`src/rtl/serial_add_pkg.sv`:
```
// Shared types and constants for the bit-serial adder controller.
package serial_add_pkg;

    typedef enum logic [1:0] {
        IDLE = 2'd0,
        RUN  = 2'd1,
        DONE = 2'd2
    } state_t;

    localparam int DEFAULT_W = 8;

    // Bit-counter width; a 1-bit operand still needs a 1-bit counter.
    function automatic int cnt_width(input int w);
        return (w <= 1) ? 1 : $clog2(w);
    endfunction

endpackage

```
`src/rtl/serial_add_ctrl_if.sv`:
```
// Operand/result handshake bundle for serial_add_ctrl; master drives operands, slave computes.
interface serial_add_ctrl_if
    import serial_add_pkg::*;
#(
    parameter int W = DEFAULT_W
) ();

    logic         in_valid;
    logic         in_ready;
    logic [W-1:0] a;
    logic [W-1:0] b;
    logic         cin;
    logic         out_valid;
    logic         out_ready;
    logic [W-1:0] sum;
    logic         cout;
    logic         busy;

    modport master (
        output in_valid, a, b, cin, out_ready,
        input  in_ready, out_valid, sum, cout, busy
    );

    modport slave (
        input  in_valid, a, b, cin, out_ready,
        output in_ready, out_valid, sum, cout, busy
    );

endinterface

```
`src/rtl/full_adder.sv`:
```
// 1-bit full adder cell, time-shared by the serial adder controller.
module full_adder (
    input  logic A,
    input  logic B,
    input  logic Cin,
    output logic Sum,
    output logic Cout
);

    assign Sum  = A ^ B ^ Cin;
    assign Cout = (A & B) | (Cin & (A ^ B));

endmodule

```
`src/rtl/serial_add_ctrl.sv`:
```
// Bit-serial W-bit adder: one full_adder evaluation per clock, LSB first,
// operands in and sum/carry out over valid/ready handshakes.
module serial_add_ctrl
    import serial_add_pkg::*;
#(
    parameter int W = DEFAULT_W
) (
    input  logic            clk,
    input  logic            rst,
    serial_add_ctrl_if.slave bus
);

    localparam int            CW   = cnt_width(W);
    localparam logic [CW-1:0] LAST = CW'(W - 1);

    state_t        state_q, state_d;
    logic [W-1:0]  a_sh_q, a_sh_d;
    logic [W-1:0]  b_sh_q, b_sh_d;
    logic [W-1:0]  sum_sh_q, sum_sh_d;
    logic [W-1:0]  sum_shifted;
    logic [CW-1:0] cnt_q, cnt_d;
    logic          carry_q, carry_d;
    logic          fa_sum, fa_cout;

    full_adder u_fa (
        .A    (a_sh_q[0]),
        .B    (b_sh_q[0]),
        .Cin  (carry_q),
        .Sum  (fa_sum),
        .Cout (fa_cout)
    );

    // New sum bit enters at the MSB so the first computed bit lands in bit 0 after W shifts.
    genvar gi;
    generate
        for (gi = 0; gi < W - 1; gi++) begin : g_sum_shift
            assign sum_shifted[gi] = sum_sh_q[gi+1];
        end
    endgenerate
    assign sum_shifted[W-1] = fa_sum;

    always_ff @(posedge clk or posedge rst) begin
        if (rst) begin
            state_q  <= IDLE;
            a_sh_q   <= '0;
            b_sh_q   <= '0;
            sum_sh_q <= '0;
            cnt_q    <= '0;
            carry_q  <= 1'b0;
        end else begin
            state_q  <= state_d;
            a_sh_q   <= a_sh_d;
            b_sh_q   <= b_sh_d;
            sum_sh_q <= sum_sh_d;
            cnt_q    <= cnt_d;
            carry_q  <= carry_d;
        end
    end

    always_comb begin
        state_d  = state_q;
        a_sh_d   = a_sh_q;
        b_sh_d   = b_sh_q;
        sum_sh_d = sum_sh_q;
        cnt_d    = cnt_q;
        carry_d  = carry_q;
        case (state_q)
            IDLE: begin
                if (bus.in_valid) begin
                    a_sh_d   = bus.a;
                    b_sh_d   = bus.b;
                    carry_d  = bus.cin;
                    cnt_d    = '0;
                    sum_sh_d = '0;
                    state_d  = RUN;
                end
            end
            RUN: begin
                a_sh_d   = a_sh_q >> 1;
                b_sh_d   = b_sh_q >> 1;
                sum_sh_d = sum_shifted;
                carry_d  = fa_cout;
                if (cnt_q == LAST) begin
                    state_d = DONE;
                end else begin
                    cnt_d = cnt_q + 1'b1;
                end
            end
            DONE: begin
                if (bus.out_ready) begin
                    state_d = IDLE;
                end
            end
            default: begin
                state_d = IDLE;
            end
        endcase
    end

    assign bus.in_ready  = (state_q == IDLE);
    assign bus.out_valid = (state_q == DONE);
    assign bus.busy      = (state_q == RUN) || (state_q == DONE);
    assign bus.sum       = (state_q == DONE) ? sum_sh_q : '0;
    assign bus.cout      = (state_q == DONE) ? carry_q : 1'b0;

endmodule

```
`src/flat_wrapper.sv`:
```
// flat-port wrapper written by rule: the top's interface ports become plain ports
module serial_add_ctrl_flat import serial_add_pkg::*;
#(
    parameter int W = DEFAULT_W
)
  (clk, rst, bus_in_valid, bus_a, bus_b, bus_cin, bus_out_ready, bus_in_ready, bus_out_valid, bus_sum, bus_cout, bus_busy);
  serial_add_ctrl_if #(.W(W)) bus_i ();
  input  logic clk;
  input  logic rst;
  input wire logic [$bits(bus_i.in_valid)-1:0] bus_in_valid;
  input wire logic [$bits(bus_i.a)-1:0] bus_a;
  input wire logic [$bits(bus_i.b)-1:0] bus_b;
  input wire logic [$bits(bus_i.cin)-1:0] bus_cin;
  input wire logic [$bits(bus_i.out_ready)-1:0] bus_out_ready;
  output wire logic [$bits(bus_i.in_ready)-1:0] bus_in_ready;
  output wire logic [$bits(bus_i.out_valid)-1:0] bus_out_valid;
  output wire logic [$bits(bus_i.sum)-1:0] bus_sum;
  output wire logic [$bits(bus_i.cout)-1:0] bus_cout;
  output wire logic [$bits(bus_i.busy)-1:0] bus_busy;
  assign bus_i.in_valid = bus_in_valid;
  assign bus_i.a = bus_a;
  assign bus_i.b = bus_b;
  assign bus_i.cin = bus_cin;
  assign bus_i.out_ready = bus_out_ready;
  assign bus_in_ready = bus_i.in_ready;
  assign bus_out_valid = bus_i.out_valid;
  assign bus_sum = bus_i.sum;
  assign bus_cout = bus_i.cout;
  assign bus_busy = bus_i.busy;
  serial_add_ctrl #(.W(W)) u_core (.clk(clk), .rst(rst), .bus(bus_i));
endmodule
```
`config.mk`:
```
export PLATFORM = ihp-sg13g2
export DESIGN_NAME = serial_add_ctrl_flat
export DESIGN_NICKNAME = d
export VERILOG_FILES = /design/src/rtl/serial_add_pkg.sv /design/src/rtl/serial_add_ctrl_if.sv /design/src/rtl/full_adder.sv /design/src/rtl/serial_add_ctrl.sv /design/src/flat_wrapper.sv
export SDC_FILE = /design/constraint.sdc
export NUM_CORES = 1
export LEC_CHECK = 0
export BUFFER_PORTS_ARGS = -buffer_cell sg13g2_buf_1
export CAP_MARGIN = 20
export CORE_MARGIN = 25
export CORE_UTILIZATION = 51
export CTS_BUF_LIST = sg13g2_buf_4 sg13g2_buf_8
export CTS_CLUSTER_DIAMETER = 60
export DETAILED_ROUTE_END_ITERATION = 8
export GPL_TIMING_DRIVEN = 0
export HOLD_SLACK_MARGIN = 0.02
export MAX_ROUTING_LAYER = Metal4
export PLACE_DENSITY = 0.78
export SLEW_MARGIN = 25
export SYNTH_ARGS = -nofsm -noshare
export SYNTH_HDL_FRONTEND = slang
export SYNTH_HIERARCHICAL = 1
export SYNTH_SLANG_ARGS = --single-unit
```
`constraint.sdc`:
```
create_clock -name clk -period 0.8 [get_ports clk]
set_input_delay 0.08 -clock clk [delete_from_list [all_inputs] [get_ports clk]]
set_output_delay 0.08 -clock clk [all_outputs]
set_load 0.05 [all_outputs]
```
==> reports/results.ini <==
[grt]
grt_pass1_wl_mm = 10.74
grt_pass1_vias = 1564
grt_overflow = 0
grt_max_degree = 9
antenna_found_initial = 0
grt_util_all_layers_pct = 8.741

[worst_hold_path]
hp-start = bus_a[7]
hp-class = input port to flip-flop
worstHoldEndpoint = u_core/a_sh_q[7]
worstHoldPathCells = 3

[outcome]
violations = setup timing
status = finished with violations

[clock_network]
cts_htree_levels = 3
root_buffer = buf_4
clockBufferDepth = 2
clk_latency_ps = 220
cts_buffers = 9
clk_pin_slew_worst_paths_ps = 40
cts_tree = done
cts_sinks = 30

[sta]
tightest_slew_ps = 241.7
setup_viol = 42
finalHoldViolCount = 0
fmax_mhz = 921.5
holdWs_ps = 37.29
worst_slack_ps = -285.1
drv_slew = 0
fanout_violations = 0
clock_skew_ps = 7.268
final.setup.tns_ps = -8958
min_period_ps = 1085
fin_crit_sh_pct = 135.6
relSlewSlack_pct = 90.36
rsz0062_at_grt = yes

[setup_path]
path_class = flip-flop to output pin
crit_top_cell = buf_8
rrSetupSlack_ps = -260
slowest_delay_ps = 200
cp_num_buf_inv = 5
worst_path_max_delay_cell = dfrbpq_2
worstPathCellList = buf_8, buf_16, nor2b_2, buf_8, buf_16, and2_1, buf_8
cp-end-kind = output pin
required_ps = 720
critPathLaunchType = flip-flop
reg2reg_depth = 9
path_max_fanout = 8
regToRegStartpoint = u_core/state_q[0]
cp.arrival_ps = 1010
rr_endpoint = u_core/a_sh_q[5]
critPathTopFamily = buffers and inverters

[logic_synthesis]
synth-seq-cells = 30
yosysWarnings = 5
netlist_area_sq_um = 2836
synth_cells = 166
syn_area_per_cell_sq_um = 17.08
yosysMostFrequentCell = o21ai_1
syn_nets = 187
synth_top_area_cell = dfrbpq_1
ys_top_cells_by_area = dfrbpq_1, o21ai_1, and2_1
ys.flop_type = dfrbpq_1
synthTopCellsByCount = o21ai_1, dfrbpq_1, and2_1, nor2b_1, a22oi_1
netlist.area_leader.share_pct = 51.83
seq_area_frac_synth_pct = 51.83
synth_cell_types = 19

[drt]
vias = 1519
vias_per_cell = 6.225
wl_metal4_um = 240
drc = 0
wl_per_cell_um = 28.19
drtPass1Iterations = 4
drtIter0Drc = 147
dr_wl_metal3_mm = 2.628
antenna_left = 0
wl_metal2_mm = 4.009
wirelength_mm = 6.878

[finish]
layout.nets = 265
fillCellCount = 204
drive_above_1_share_pct = 29.51
multiInputGateArea_sq_um = 1183
diodes = 0
area_growth_pct = 45.43
regArea_sq_um = 1473

[power_and_ir_drop]
seqPwrFrac_pct = 45.2
power_leakage_nw = 120.1
p_comb_share_pct = 43.6
ir_drop_v = 0.01356
power_switching_mw = 1.943
sw_frac_of_total_pct = 27.80
clkPwrFrac_pct = 11.2
power.density_nw_per_um2 = 1695
p_int_mw = 5.046
fin_total_pwr_mw = 6.989

[run]
drv_cap = 0

[floorplanning]
io_pins = 33
nWellTaps = 0
row_count = 19
die_h_um = 124.6
coreArea_sq_um = 5309
start_util_pct = 53.42
die_w_um = 124.6
die-area_sq_um = 15520

[placement]
globalplace.congestion = 0.6162
io_buffers = 32
post-place-ws_ps = -407.1
dp_hpwl_mm = 4.601

## power groups by stage
stage / combinational (mW) / clock, mW / sequential [mW]
final: 3.05 / 0.782 / 3.16
after global routing: 3.26 / 0.858 / 3.20
after CTS: 2.89 / 0.783 / 3.14
after detailed placement: 1.84 / 0 / 3.16
after global placement: 1.65 / 0 / 3.13
after floorplan: 1.38 / 0 / 3.08
## metal layers
metal   GRT usage (%)  vias up  part of all wire, %
Metal2          18.06      710                   58
Metal5              -        -                    0
Metal3          8.227       52                   38
Metal1              -      757                    -
Metal4        0.08897        0                  3.5
## area by class of cell
| class | instances | share of cell area [%] |
|---|---|---|
| repair buffers | 67 | 24.90 |
| clock inverters | 2 | 0.2640 |
| inverters | 4 | 0.6159 |
| flip-flops and latches | 30 | 35.72 |
| plain buffers | 13 | 6.643 |
| clock buffers | 9 | 3.168 |
| multi-input cells | 119 | 28.68 |
## worst max path at each step
stage | start | to | slack (ps) | cells after the start
detailed placement | u_core/state_q[0] | bus_sum[0] | -410 | 7
floorplan | u_core/state_q[1] | bus_cout | -40 | 4
CTS | u_core/state_q[0] | bus_sum[0] | -270 | 7
global placement | u_core/state_q[1] | bus_cout | -110 | 5
global route | u_core/state_q[0] | bus_cout | -340 | 7
finish | u_core/state_q[0] | bus_cout | -290 | 7
## layout by cell type, fill, tap and decap left out
| cell type | synthesis | final |
|---|---|---|
| buf_2 | 4 | 12 |
| and2_1 | 18 | 15 |
| nor2_2 | 1 | 2 |
| dfrbpq_2 | 0 | 2 |
| nor2b_2 | 2 | 8 |
| buf_8 | 4 | 19 |
| buf_4 | 4 | 14 |
| a21oi_1 | 6 | 6 |
| inv_1 | 4 | 4 |
| nand2_1 | 5 | 4 |
| dlygate4sd3_1 | 0 | 1 |
| nand2_2 | 0 | 1 |
| inv_2 | 0 | 2 |
| nor2b_1 | 17 | 11 |
| nor2_1 | 3 | 2 |
| xnor2_1 | 2 | 2 |
| o21ai_1 | 34 | 34 |
| dfrbpq_1 | 30 | 28 |
| nand2b_1 | 2 | 2 |
| nand3_1 | 4 | 4 |
| buf_1 | 1 | 34 |
| a21o_1 | 10 | 10 |
| and2_2 | 0 | 3 |
| a22oi_1 | 15 | 15 |
| buf_16 | 0 | 9 |
## worst register-to-register path, stage by stage (launching register included)
cell	delay (ps)
dfrbpq_2	200
buf_8	80
buf_16	70
buf_2	100
buf_16	90
buf_16	70
buf_16	70
nor2b_1	60
a22oi_1	80
o21ai_1	110
## kinds of logic (layout without fill, tap and decap cells)
kind of cell,after synthesis,count (layout),share of synthesized area (%)
simple gates,52,52,16.45
xor+xnor,2,2,1.024
buf+inv,17,95,7.679
compound gates,65,65,23.02
flops,30,30,51.83
## repair_timing
item                       CTS  global route
setup buffers               13             5
hold endpoints to repair     1             0
pin swaps                    9             8
cloned                       0             0
hold buffers                 1             0
setup endpoints to repair   42            42
resized for setup           90            12
## flip-flops by register name, indices dropped and copies added, names as in the netlist
register	count
u_core/carry_q	1
u_core/cnt_q	3
u_core/sum_sh_q	8
u_core/state_q	2
u_core/a_sh_q	8
u_core/b_sh_q	8
## per-stage QoR
stage          std cells  cell area [sq um]  util, %
2_1_floorplan        166               2841        -
3_3_place_gp         198               3074    57.89
3_5_place_dp         216               3204    60.36
4_1_cts              241               4073    76.73
5_1_grt              244               4124    77.68
6_report             244               4124    77.68
No activity file was read; power rests on OpenSTA's default activity.
